**config.mk**
```make
export PLATFORM = ihp-sg13g2
export DESIGN_NAME = shift_arbiter
export DESIGN_NICKNAME = d
export VERILOG_FILES = /design/src/rtl/shift_arbiter.sv
export SDC_FILE = /design/constraint.sdc
export NUM_CORES = 1
export LEC_CHECK = 0
export ABC_AREA = 1
export BUFFER_PORTS_ARGS = -buffer_cell sg13g2_buf_2
export CAP_MARGIN = 10
export CORE_UTILIZATION = 47
export DETAILED_ROUTE_END_ITERATION = 16
export PLACE_DENSITY = 0.71
export SYNTH_ARGS = -nofsm -noshare
export SYNTH_HDL_FRONTEND = slang
export SYNTH_SLANG_ARGS = --single-unit
export TNS_END_PERCENT = 10
```
**constraint.sdc**
```tcl
create_clock -name clk_i -period 1.93 [get_ports clk_i]
set_clock_uncertainty 0.2 [all_clocks]
set_input_delay 0.2895 -clock clk_i [delete_from_list [all_inputs] [get_ports clk_i]]
set_output_delay 0.2895 -clock clk_i [all_outputs]
set_load 0.01 [all_outputs]
```
**src/rtl/shift_arbiter.sv**
```systemverilog
// Shared iterative shift engine for NUM_REQ requesters.
// A round-robin arbiter picks one request at a time. The operand is then
// shifted one bit per cycle. The result is returned on a single response
// channel, tagged with the index of the requester that owns it.
module shift_arbiter #(
  parameter  int DATA_W  = 8,
  parameter  int NUM_REQ = 2,
  localparam int SHAMT_W = $clog2(DATA_W),
  localparam int ID_W    = $clog2(NUM_REQ)
) (
  input  logic                       clk_i,
  input  logic                       arst_i,
  input  logic [NUM_REQ-1:0]         req_valid_i,
  output logic [NUM_REQ-1:0]         req_ready_o,
  input  logic [NUM_REQ*DATA_W-1:0]  req_data_i,
  input  logic [NUM_REQ*SHAMT_W-1:0] req_shamt_i,
  input  logic [NUM_REQ*2-1:0]       req_op_i,
  output logic                       rsp_valid_o,
  input  logic                       rsp_ready_i,
  output logic [DATA_W-1:0]          rsp_data_o,
  output logic [ID_W-1:0]            rsp_id_o,
  output logic                       busy_o
);

  typedef enum logic [1:0] {IDLE, BUSY, DONE} state_t;

  localparam logic [1:0] OP_SLL = 2'b00;
  localparam logic [1:0] OP_SRL = 2'b01;
  localparam logic [1:0] OP_SRA = 2'b10;

  state_t               state_q, state_d;
  logic [DATA_W-1:0]    acc_q;
  logic [SHAMT_W-1:0]   cnt_q;
  logic [1:0]           op_q;
  logic [ID_W-1:0]      id_q;
  logic [ID_W-1:0]      rr_q;

  logic                 any_valid;
  logic [ID_W-1:0]      grant_id;
  logic [ID_W-1:0]      rr_next;
  logic [DATA_W-1:0]    step;

  // Per-requester views of the flattened request buses.
  logic [DATA_W-1:0]    data_arr  [NUM_REQ];
  logic [SHAMT_W-1:0]   shamt_arr [NUM_REQ];
  logic [1:0]           op_arr    [NUM_REQ];

  for (genvar gi = 0; gi < NUM_REQ; gi++) begin : g_unpack
    assign data_arr[gi]  = req_data_i[gi*DATA_W +: DATA_W];
    assign shamt_arr[gi] = req_shamt_i[gi*SHAMT_W +: SHAMT_W];
    assign op_arr[gi]    = req_op_i[gi*2 +: 2];
  end

  // Round-robin search: the first valid requester at or above rr_q, wrapping.
  // The loop runs downward so that the closest candidate is written last and wins.
  always_comb begin : p_grant
    logic [ID_W:0] sum;
    any_valid = 1'b0;
    grant_id  = '0;
    sum       = '0;
    for (int k = NUM_REQ - 1; k >= 0; k--) begin
      sum = {1'b0, rr_q} + (ID_W+1)'(k);
      if (sum >= (ID_W+1)'(NUM_REQ)) begin
        sum = sum - (ID_W+1)'(NUM_REQ);
      end
      if (req_valid_i[sum[ID_W-1:0]]) begin
        any_valid = 1'b1;
        grant_id  = sum[ID_W-1:0];
      end
    end
  end

  // Pointer after a grant: the requester just above the winner, wrapping.
  always_comb begin
    rr_next = grant_id + 1'b1;
    if (grant_id == ID_W'(NUM_REQ - 1)) begin
      rr_next = '0;
    end
  end

  // One-bit step of the latched operation.
  always_comb begin
    case (op_q)
      OP_SLL:  step = {acc_q[DATA_W-2:0], 1'b0};
      OP_SRL:  step = {1'b0, acc_q[DATA_W-1:1]};
      OP_SRA:  step = {acc_q[DATA_W-1], acc_q[DATA_W-1:1]};
      default: step = {acc_q[DATA_W-2:0], acc_q[DATA_W-1]};
    endcase
  end

  // State register.
  always_ff @(posedge clk_i or posedge arst_i) begin
    if (arst_i) begin
      state_q <= IDLE;
    end else begin
      state_q <= state_d;
    end
  end

  // Next-state logic. A zero shift amount goes straight to DONE.
  always_comb begin
    state_d = state_q;
    case (state_q)
      IDLE: begin
        if (any_valid) begin
          state_d = (shamt_arr[grant_id] == '0) ? DONE : BUSY;
        end
      end
      BUSY: begin
        if (cnt_q == SHAMT_W'(1)) begin
          state_d = DONE;
        end
      end
      DONE: begin
        if (rsp_ready_i) begin
          state_d = IDLE;
        end
      end
      default: state_d = IDLE;
    endcase
  end

  // Datapath: capture the granted request, then step it once per BUSY cycle.
  always_ff @(posedge clk_i or posedge arst_i) begin
    if (arst_i) begin
      acc_q <= '0;
      cnt_q <= '0;
      op_q  <= '0;
      id_q  <= '0;
      rr_q  <= '0;
    end else begin
      case (state_q)
        IDLE: begin
          if (any_valid) begin
            acc_q <= data_arr[grant_id];
            cnt_q <= shamt_arr[grant_id];
            op_q  <= op_arr[grant_id];
            id_q  <= grant_id;
            rr_q  <= rr_next;
          end
        end
        BUSY: begin
          acc_q <= step;
          cnt_q <= cnt_q - 1'b1;
        end
        default: ;
      endcase
    end
  end

  // Outputs: ready only in IDLE for the winner; response fields are zero
  // unless a result is being presented, so reset clears them at once.
  always_comb begin
    req_ready_o = '0;
    if (state_q == IDLE && any_valid && !arst_i) begin
      req_ready_o[grant_id] = 1'b1;
    end
    rsp_valid_o = (state_q == DONE);
    rsp_data_o  = (state_q == DONE) ? acc_q : '0;
    rsp_id_o    = (state_q == DONE) ? id_q : '0;
    busy_o      = (state_q != IDLE);
  end

endmodule

```
# Yosys cells after proc, flatten, opt, wreduce, memory -nomap -nowiden
# Cells that the tools add are included.
# op_classes
n_lt_le_gt_ge	7
muxes	35
bitwise_logic	1
n_reduce_logical	13
eq_ne	9
add_sub_neg	5
# ops
op	count
$mux 8	5
$pmux 8 s3	1
$mux 2	8
$pmux 8 s2	1
$mux 1	13
$mux 3	4
$lt 1x2->1 const B	3
$ne 2x2->1 const B	3
$pmux 2 s3	1
$pmux 3 s2	1
$reduce_and 3->1	2
$eq 2x1->1 const B	2
$eq 2x2->1 const B	2
$ge 2x2->1 const B	2
$logic_not 2->1	2
$reduce_and 2->1	2
$reduce_bool 2->1	2
$eq 3x1->1 const B	1
$logic_and 1x1->1	3
$logic_not 3->1	1
$sub 3x1->3 const B	1
$add 1x1->2 const B	1
$ge 1x2->1 const B	1
$ne 2x1->1 const B	1
other kinds (6)	7
# totals
register_bits	17

# Longest topological paths before layout
# Gate-level depths: netlist (run 1).
# depth
depth_word	15
mapped_depth	8

# Worst setup path before layout (run 1)
# No wires, ideal clock.
# synth_path
path_kind	reg2out
startpoint	register state_q[1]
endpoint	output port req_ready_o[0]
t_required_ns	1.441
path_buffers	0
slack_ns	0.736
stages_incl_launch_ff	8
arrival_time_ns	0.704
cell_sequence	dfrbpq_1 > nor2_2 > inv_2 > a21oi_2 > inv_2 > nor2_2 > inv_1 > nor2_1
# synth_via
elab_chain_len	4
# synth_lines
item	line_no	rtl
start, declared	31	state_t state_q, state_d;
start signal, assigned	96	state_q <= state_d;
$logic_not 2->1	155	if (state_q == IDLE && any_valid && !arst_i) begin
$logic_and 1x1->1 (2 in a row)	155	
$mux 2	155	
end, declared	14	output logic [NUM_REQ-1:0] req_ready_o,
# No other way between the ends.

# Final worst setup path (run 1)
# Same ends and word-level chain as after synthesis.

==> results of run 1 <==
placed cells by master, fill, tap and decap left out:
cell type | Yosys | final
a21oi_1 | 26 | 26
a21oi_2 | 1 | 1
a22oi_1 | 2 | 2
buf_1 | 1 | 9
buf_2 | 1 | 49
dfrbpq_1 | 17 | 17
inv_1 | 20 | 23
inv_2 | 9 | 9
nand2_1 | 25 | 25
nand2_2 | 3 | 3
nand2b_1 | 18 | 18
nand3_1 | 19 | 19
nor2_1 | 21 | 21
nor2_2 | 3 | 3
nor2b_1 | 1 | 1
nor3_1 | 1 | 1
o21ai_1 | 9 | 9
xnor2_1 | 2 | 2
routing by layer:
layer | track usage, % | share of wire (%)
Metal2 | 17.30 | 52
Metal3 | 10.95 | 44
Metal4 | 0.4554 | 4.2
Metal5 | 0 | 0
state kept, by name (all words and copies together), names as in the netlist:
signal and flops:
state_q 2, id_q 1, acc_q 8, rr_q 1, cnt_q 3, op_q 2
stage by stage:
stage,power (mW),cell area (um2),hold slack [ns]
after floorplan,1.370,2212,0.06576
after global placement,1.565,2607,0.08483
after detailed placement,1.587,2607,0.09169
after CTS,1.737,2669,0.07648
after global routing,1.879,2669,0.06176
final,1.734,2669,0.09145
worst max-delay path: stages, from the launching register on:
cell and delay (ns):
dfrbpq_1 0.23, nor2_2 0.14, inv_2 0.06, a21oi_2 0.09, inv_2 0.08, nor2_2 0.08, inv_1 0.06, nor2_1 0.05
buf_2 0.09
cell type report:
class,count,area [um2],area share [%]
Inverter,29,174.2,6.526
Sequential cell,17,832.8,31.20
Multi-Input combinational cell,131,1136,42.56
Clock inverter,3,16.33,0.6118
Clock buffer,5,45.36,1.700
Timing Repair Buffer,53,464.5,17.40
worst max-delay path by stage:
stage / start / endpoint / slack [ns] / cells past startpoint
after floorplan: state_q[1] / req_ready_o[0] / 0.74 / 7
after global placement: req_valid_i[1] / req_ready_o[0] / 0.51 / 7
after detailed placement: req_valid_i[1] / req_ready_o[0] / 0.46 / 7
after CTS: state_q[1] / req_ready_o[0] / 0.36 / 8
after global routing: state_q[1] / req_ready_o[0] / 0.22 / 8
final: state_q[1] / req_ready_o[0] / 0.35 / 8
power by group through the flow:
stage          combinational (mW)  sequential, mW  clock [mW]
2_1_floorplan               0.585           0.784           0
3_3_place_gp                0.768           0.797           0
4_1_cts                     0.791           0.793       0.153
5_1_grt                     0.903           0.806       0.170
3_5_place_dp                0.783           0.804           0
6_report                    0.790           0.793       0.151
cells by family (layout without fill, tap and decap cells):
family	Yosys count	count (layout)	share of synthesized area, %
flip-flops	17	17	37.66
buffers and inverters	34	90	10.99
AO/OA/AOI/OAI	38	38	15.99
AND/OR/NAND/NOR	91	91	34.05
XOR/XNOR	2	2	1.313
synth_stat cells:
library cell,count
nand2b_1,18
o21ai_1,9
buf_8,1
a22oi_1,2
inv_2,9
nor2_1,21
buf_1,1
a21oi_1,26
nor3_1,1
nor2b_1,1
nand2_1,25
nand2_2,3
a21oi_2,1
buf_2,1
buf_4,2
xnor2_1,2
dfrbpq_1,17
inv_1,20
nor2_2,3
nand3_1,19
==> summary.md, run 1 <==
| Metric | Value |
|---|---|
| Syn Nets | 213 |
| Worst Path Max Fanout | 6 |
| Tapcell Cnt | 0 |
| WL per Instance | ~21 um |
| Postcts setup bufs | 0 |
| Final Routed Wirelength | around 5.1 mm |
| DP Worst Slack | ~0.46 ns |
| Yosys top cell area share | a little under two fifths |
| Final instance count without filler cells | about 240 |
| Pin count of the biggest net entering global routing | 9 |
| Switching share of power | 37.94% |
| Peak supply drop | 5.807 mV |
| Tightest Pin Transition | ~0.35 ns |
| Slew Viols, Final | 0 |
| Final WS setup | between 0.3 and 0.4 ns |
| Post-Route Setup TNS | 0 ns |
| Vias in the first global route | 1365 |
| Hold WC Path Type | input port to register |
| Synth Cell Area | between 2000 and 2500 um2 |
| Syn avg cell area | around 12 um2 |
| Hold Path End | op_q[1] |
| Synth cell types | 20 |
| Setup Viol. Count Final | 0 |
| Final hold vios | 0 |
| Iteration-0 DRC Markers | 67 |
| Synth warn | 1 |
| Vias/cell | 5.416 |
| Outcome | completed |
| Num rows | 17 |
| Root Driver | buf_2 |
| Max frequency | around 630 MHz |
| Initial antenna violation count | 0 |
| Setup crit start kind | register |
| Sequential area share after synthesis | between 30% and 40% |
| TritonCTS buffer count | 5 |
| Metal4 wire length | 216 um |
| Worst Reg2Reg Path Length in Cells | 8 |
| Placed cells | 230 |
| Psw | around 0.66 mW |
| GPL Wtd Cong | roughly 0.53 |
| Minimum clock period | between 1.5 and 2 ns |
| Die ar. | around 11000 um2 |
| Final Cycle Share | 81.70% |
| Area Growth Syn to Fin | 20.67% |
| # IOs | 44 |
| Effective utilization at floorplan | around half |
| WP data required | between 1 and 1.5 ns |
| CTS Hold Bufs | 0 |
| Die width | 103.6 um |
| RSZ-0062 raised after global routing | no |
| Clock transition at path regs | around 0.080 ns |
| Internal | between 1 and 1.5 mW |
| Drt first pass iters | 4 |
| # DRC | 0 |
| Metal3 routed WL | between 2 and 2.5 mm |
| Clock share of power | 8.7% |
| Post-route ant nets | 0 |
| Post-CTS sizing | 0 |
| R2R Path Start | state_q[0] |
| GRT overflow | 0 |
| CTS tree | built |
| Kind of critical path | register to output port |
| Hold path start | req_op_i[1] |
| Worst R2R Setup Slack | between 0.6 and 0.7 ns |
| Fraction of layout instances using a drive strength above 1 | between 20% and 30% |
| Worst slew margin | a little under nine tenths |
| Cell taking the most area after synthesis | dfrbpq_1 |
| Layout filler cell count | 278 |
| WL Metal2 | 2.652 mm |
| IO Port Bufs | 43 |
| DP HPWL | 4.211 mm |
| Syn Inst Count | about 180 |
| Max-fanout violation count | 0 |
| Die height | 103.6 um |
| Pwr Density | roughly 650 nW/um2 |
| Flop pwr share | 45.7% |
| Layout Utilization | around three fifths |
| Worst hold stages | 3 |
| Endpoint of the worst register-to-register path | acc_q[4] |
| Overall routing resource usage | just under 7% |
| CTS sink count | 17 |
| Synth area leaders | dfrbpq_1 38%, a21oi_1 11%, nand2_1 8.2% |
| Synthesized flop and latch total | 17 |
| Diodes inserted | 0 |
| Core area | approximately 4400 um2 |
| Clock Latency Late Sink | between 0.2 and 0.25 ns |
| Deepest clock path buffer count | 2 |
| Leak | ~110 nW |
| Comb power frac | a little under half |
| Count of max-cap constraint violations | 0 |
| Crit end category | output port |
| First-pass GRT wire length | between 8 and 9 mm |
| CP arrival | 1.09 ns |
| Nets | between 200 and 300 |
| H-tree levels | 2 |
| Via count | ~1300 |
No activity file was read; power rests on OpenSTA's default activity.
==> inputs of run 2 (changes only) <==
==> constraint.sdc (replaced) <==
create_clock -name clk_i -period 1.5 [get_ports clk_i]
set_clock_uncertainty 0.2 [all_clocks]
set_input_delay 0.225 -clock clk_i [delete_from_list [all_inputs] [get_ports clk_i]]
set_output_delay 0.225 -clock clk_i [all_outputs]
set_load 0.01 [all_outputs]
==> run 2 against run 1 <==
- critical path depth unchanged
- clock-buffer cell count unchanged
- sequential power up 29%
- global-route usage up 0.17 points
- combinational power up 35%
- cell count up 3.8%
- wire length up 4.6%
- sequential share of layout area down 1.1 points
- core utilization up 2.3 points
- design area up 3.7%
- die area unchanged
- critical path type unchanged
- largest cell class unchanged
- largest power group is now combinational cells
==> summary.md, run 2 (same netlist as run 1, synthesis figures left out) <==
| Metric | Value |
|---|---|
| Outcome | completed |
| Final hold vios | 0 |
| Crit path from | state_q[0] |
| Slew Viols, Final | 0 |
| Final instance count without filler cells | ~250 |
| Max FFs per register | 8 |
| Placed cells | 234 |
| Max-fanout violation count | 0 |
| Largest Register | acc_q |
| Post-route ant nets | 0 |
| CP arrival | 1.00 ns |
| Fraction of layout instances using a drive strength above 1 | between 20% and 30% |
| Top Registers | acc_q (8), cnt_q (3) |
| Core area | about 4400 um2 |
| Setup Viol. Count Final | 0 |
| Minimum clock period | between 1 and 1.5 ns |
| Clock Latency Late Sink | ~0.2 ns |
| Clock transition at path regs | about 0.07 ns |
| Kind of critical path | register to output port |
| Leak | roughly 110 nW |
| CP top delay family | buffers and inverters |
| Iteration-0 DRC Markers | 76 |
| Nets | around 280 |
| Worst Path Max Fanout | 6 |
| Via count | 1380 |
| DP HPWL | between 4 and 5 mm |
| Root Driver | buf_2 |
| Max frequency | between 700 and 800 MHz |
| CP peak stage delay | approximately 0.21 ns |
| Hold path start | req_op_i[2] |
| Tightest Pin Transition | around 0.18 ns |
| Final Cycle Share | a little over nine tenths |
| # IOs | 44 |
| WP data required | 1.07 ns |
| Pwr Density | 823.1 nW/um2 |
| R2R Path Start | state_q[0] |
| GPL Wtd Cong | approximately 0.53 |
| Most common cell on crit path | nor2_2 |
| Final instance area | about 2800 um2 |
| Tapcell Cnt | 0 |
| First-pass GRT wire length | about 8.3 mm |
| Diodes inserted | 0 |
| H-tree levels | 2 |
| Peak supply drop | ~8.6 mV |
| Worst Setup EP | req_ready_o[0] |
| IO Port Bufs | 43 |
| Most frequent cells in the layout | 50 x buf_2, 26 x a21oi_1, 25 x nand2_1 |
| Vias/cell | 5.587 |
| Num rows | 17 |
| WL per Instance | roughly 22 um |
| Worst path depth | 8 |
| GRT overflow | 0 |
| Overall routing resource usage | 7.125% |
| Die width | around 100 um |
| Die ar. | 10730 um2 |
| Deepest clock path buffer count | 2 |
| Area Growth Syn to Fin | 25.18% |
| CTS tree | built |
| Count of max-cap constraint violations | 0 |
| Crit-path slowest cell | dfrbpq_1 |
| DP Worst Slack | 0.2205 ns |
| Crit end category | output port |
| Initial antenna violation count | 0 |
| Worst slew margin | 92.65% |
| Cell Area, Placed | 2636 um2 |
| Hold WC Path Type | input port to register |
| Endpoint of the worst register-to-register path | acc_q[3] |
| Pin count of the biggest net entering global routing | 9 |
| Effective utilization at floorplan | approximately half |
| Worst path cell trace | nor2_2, inv_2, a21oi_2, inv_4, nor2_2, inv_1, nor2_1, buf_2 |
| Final WS setup | 0.07978 ns |
| Worst R2R Setup Slack | between 0.2 and 0.25 ns |
| # DRC | 0 |
| Worst Reg2Reg Path Length in Cells | 8 |
| CTS sink count | 17 |
| Setup crit start kind | register |
| Vias in the first global route | roughly 1400 |
| Final Routed Wirelength | between 5 and 6 mm |
| Drt first pass iters | 4 |
| Buffer and inverter count on the worst path | 4 |
| TritonCTS buffer count | 5 |
| Most common cell after layout, fill and taps aside | buf_2 |
| Die height | about 100 um |
[run 2: worst min-delay path by stage]
stage,end,cells past startpoint,slack (ns)
floorplan,id_q,2,0.07
global placement,id_q,2,0.09
detailed placement,id_q,2,0.09
CTS,op_q[0],3,0.007
global route,op_q[0],3,0.01
finish,op_q[0],3,0.03
[run 2: stage by stage]
step	TNS, ns	util, %	hold slack [ns]	total power, mW
after global placement	0	60.19	0.09149	2.031
after CTS	0	62.14	0.006913	2.268
after detailed placement	0	60.19	0.08706	2.072
after global routing	-0.008605	63.21	0.01092	2.470
final	0	63.21	0.03228	2.279
after floorplan	0	-	0.06576	1.762
[run 2: cell type report]
| type | count | area [um2] |
|---|---|---|
| Inverter | 29 | 177.8 |
| Timing Repair Buffer | 62 | 558.8 |
| Multi-Input combinational cell | 131 | 1136 |
| Sequential cell | 17 | 834.6 |
| Clock inverter | 3 | 16.33 |
| Clock buffer | 5 | 45.36 |
| Fill cell | 248 | 1611 |
[run 2: worst reg2reg max path, stage delays in order, from the launching register on]
cell	delay (ns)
dfrbpq_1	0.21
nor2_2	0.09
buf_1	0.13
nand3_1	0.13
nand2_2	0.09
inv_2	0.05
buf_1	0.14
nor2_1	0.09
a21oi_1	0.05
[run 2: layer usage]
metal | global-route usage, % | vias to the layer above | wire length, um
Metal5 | 0 | - | 22
Metal4 | 0.1366 | 2 | 286
Metal3 | 10.85 | 57 | 2196
Metal2 | 18.53 | 602 | 2820
Metal1 | - | 719 | -
[run 2: timing repair]
item | in CTS | in global routing
setup buffers | 1 | 1
gates resized for setup | 0 | 3
pin swaps | 1 | 1
hold buffers | 1 | 2
endpoints found under the hold margin | 1 | 2
endpoints found under the setup margin | 1 | 9
[run 2: power by group]
part           internal (mW)  total [mW]  switching [mW]
Combinational          0.404        1.07           0.664
Clock                 0.0724       0.187           0.115
Sequential             0.935        1.02          0.0889
==> inputs of run 3 (changes only) <==
--- a/config.mk
+++ b/config.mk
@@ -6,11 +6,12 @@
 export NUM_CORES = 1
 export LEC_CHECK = 0
 export ABC_AREA = 1
-export BUFFER_PORTS_ARGS = -buffer_cell sg13g2_buf_2
 export CAP_MARGIN = 10
 export CORE_UTILIZATION = 47
+export CTS_BUF_LIST = sg13g2_buf_8 sg13g2_buf_16
 export DETAILED_ROUTE_END_ITERATION = 16
-export PLACE_DENSITY = 0.71
+export DONT_BUFFER_PORTS = 1
+export PLACE_DENSITY = 0.6
 export SYNTH_ARGS = -nofsm -noshare
 export SYNTH_HDL_FRONTEND = slang
 export SYNTH_SLANG_ARGS = --single-unit
==> run 3 against run 2 <==
- clock-buffer cell count unchanged
- largest power group is now registers
- critical path depth is 1 lower
- critical path type unchanged
- register-to-register slack improved by 0.02 ns
==> summary.md, run 3 (same netlist as run 1, synthesis figures left out) <==
| Metric | Value |
|---|---|
| Minimum clock period | approximately 1.4 ns |
| Worst path depth | 7 |
| Nets | roughly 230 |
| IO Port Bufs | 0 |
| Leak | 134.3 nW |
| Post-route ant nets | 0 |
| Initial antenna violation count | 0 |
| TritonCTS buffer count | 5 |
| Worst path cell trace | nor2_2, inv_2, a21oi_2, inv_2, nor2_2, inv_1, nor2_1 |
| CP arrival | between 0.9 and 1 ns |
| Setup Viol. Count Final | 0 |
| CP peak stage delay | 0.21 ns |
| Die width | around 100 um |
| R2R Path Start | state_q[1] |
| Outcome | completed |
| Max FFs per register | 8 |
| Layout Utilization | between 50% and 60% |
| Switching share of power | 35.79% |
| Worst hold stages | 2 |
| RSZ-0062 raised after global routing | no |
| Setup crit start kind | register |
| Hold WC Path Type | input port to register |
| Clock transition at path regs | 0.03 ns |
| DP HPWL | approximately 3.8 mm |
| Psw | approximately 0.85 mW |
| Die ar. | roughly 11000 um2 |
| Peak supply drop | 6.137 mV |
| Largest Register | acc_q |
| Placed cells | between 150 and 200 |
| Root Driver | buf_8 |
| Final Cycle Share | 94.44% |
| Vias in the first global route | between 1000 and 1500 |
| Hold path start | req_op_i[0] |
| Top Registers | acc_q (8), cnt_q (3) |
| Post-Route Setup TNS | 0 ns |
| Clock share of power | around 16% |
| Kind of critical path | register to output port |
| Max frequency | roughly 710 MHz |
| Pin count of the biggest net entering global routing | 9 |
| Clock Latency Late Sink | about 0.14 ns |
| Cell Area, Placed | 2237 um2 |
| DP Worst Slack | between 0.2 and 0.25 ns |
| Area Growth Syn to Fin | 8.203% |
| Effective utilization at floorplan | between 50 and 60% |
| Num rows | 17 |
| Final Routed Wirelength | roughly 4.7 mm |
| First-pass GRT wire length | roughly 7.4 mm |
| Internal | roughly 1.5 mW |
| Worst Reg2Reg Path Length in Cells | 7 |
| CP top delay family | simple AND/OR/NAND/NOR gates |
| WP data required | between 1 and 1.5 ns |
| Pwr Density | between 900 and 1000 nW/um2 |
| Die height | between 100 and 150 um |
| Count of max-cap constraint violations | 0 |
| Buffer and inverter count on the worst path | 3 |
| Final hold vios | 0 |
| Deepest clock path buffer count | 2 |
| Worst slew margin | a little under 90% |
| Tapcell Cnt | 0 |
| GRT overflow | 0 |
| Flop pwr share | 43.3% |
| Final WS setup | between 0.08 and 0.09 ns |
| CTS tree | built |
| Crit-path slowest cell | dfrbpq_1 |
| WL per Instance | 23.53 um |
| Comb power frac | between 40% and 50% |
| Drt first pass iters | 4 |
| Final instance area | 2393 um2 |
| Diodes inserted | 0 |
| CTS sink count | 17 |
| H-tree levels | 2 |
| Iteration-0 DRC Markers | 49 |
| # DRC | 0 |
| Core area | 4380 um2 |
| Most common cell after layout, fill and taps aside | a21oi_1 |
| Slew Viols, Final | 0 |
| Fraction of layout instances using a drive strength above 1 | 10.45% |
| Most frequent cells in the layout | 26 x a21oi_1, 25 x nand2_1, 23 x inv_1 |
| # IOs | between 40 and 50 |
| Postcts setup bufs | 0 |
| GPL Wtd Cong | roughly 0.54 |
| Max-fanout violation count | 0 |
| Crit path from | state_q[1] |
| CTS Hold Bufs | 0 |
| Post-CTS sizing | 0 |
| Worst R2R Setup Slack | 0.24 ns |
| Worst Path Max Fanout | 6 |
| Overall routing resource usage | between 6 and 7% |
| Vias/cell | slightly below 6 |
| Final instance count without filler cells | around 200 |
| Tightest Pin Transition | ~0.33 ns |
| Via count | around 1200 |
| Crit end category | output port |
## run 3: cell types whose count changed in the layout (fill, tap and decap cells not counted), sizes merged
cell / before / now
dlygate4sd3: 3 / 0
buf: 64 / 21
## run 3: final timing paths
path | to
hold reg to reg | id_q
setup / recovery | req_ready_o[0]
max in group asynchronous | acc_q[1]
min in group asynchronous | state_q[1]
setup reg to reg | acc_q[6]
hold / removal | op_q[0]
## run 3: power groups by stage
stage	logic, mW	clock network [mW]	registers, mW
final	0.956	0.387	1.03
after CTS	0.937	0.394	1.03
after floorplan	0.753	0	1.01
after detailed placement	0.932	0	1.03
after global routing	1.09	0.417	1.04
after global placement	0.917	0	1.03
## run 3: final cells by class
type                    count  area [um2]
clock buffers               5       117.9
flip-flops and latches     17       832.8
fillers                   261        1987
multi-input cells         131        1136
inverters                  29       174.2
repair buffers             16       116.1
clock inverters             3       16.33
## run 3: per-stage QoR
step                power, mW  hold WS, ns
finish                  2.368      0.01119
global placement        1.944      0.08404
CTS                     2.358     0.003548
detailed placement      1.964      0.09099
floorplan               1.762      0.06576
global route            2.551      0.01463
## run 3: layer usage
metal   track usage, %  routed length, um
Metal5               0                  0
Metal4               0                 88
Metal2           16.44               2627
Metal3           9.905               2013
## run 3: worst reg2reg max path, stage by stage (launching register included)
cell	delay, ns
dfrbpq_1	0.21
nor2_2	0.11
buf_1	0.10
nand3_1	0.11
nand2_2	0.08
buf_1	0.17
a21oi_1	0.07
a21oi_1	0.07
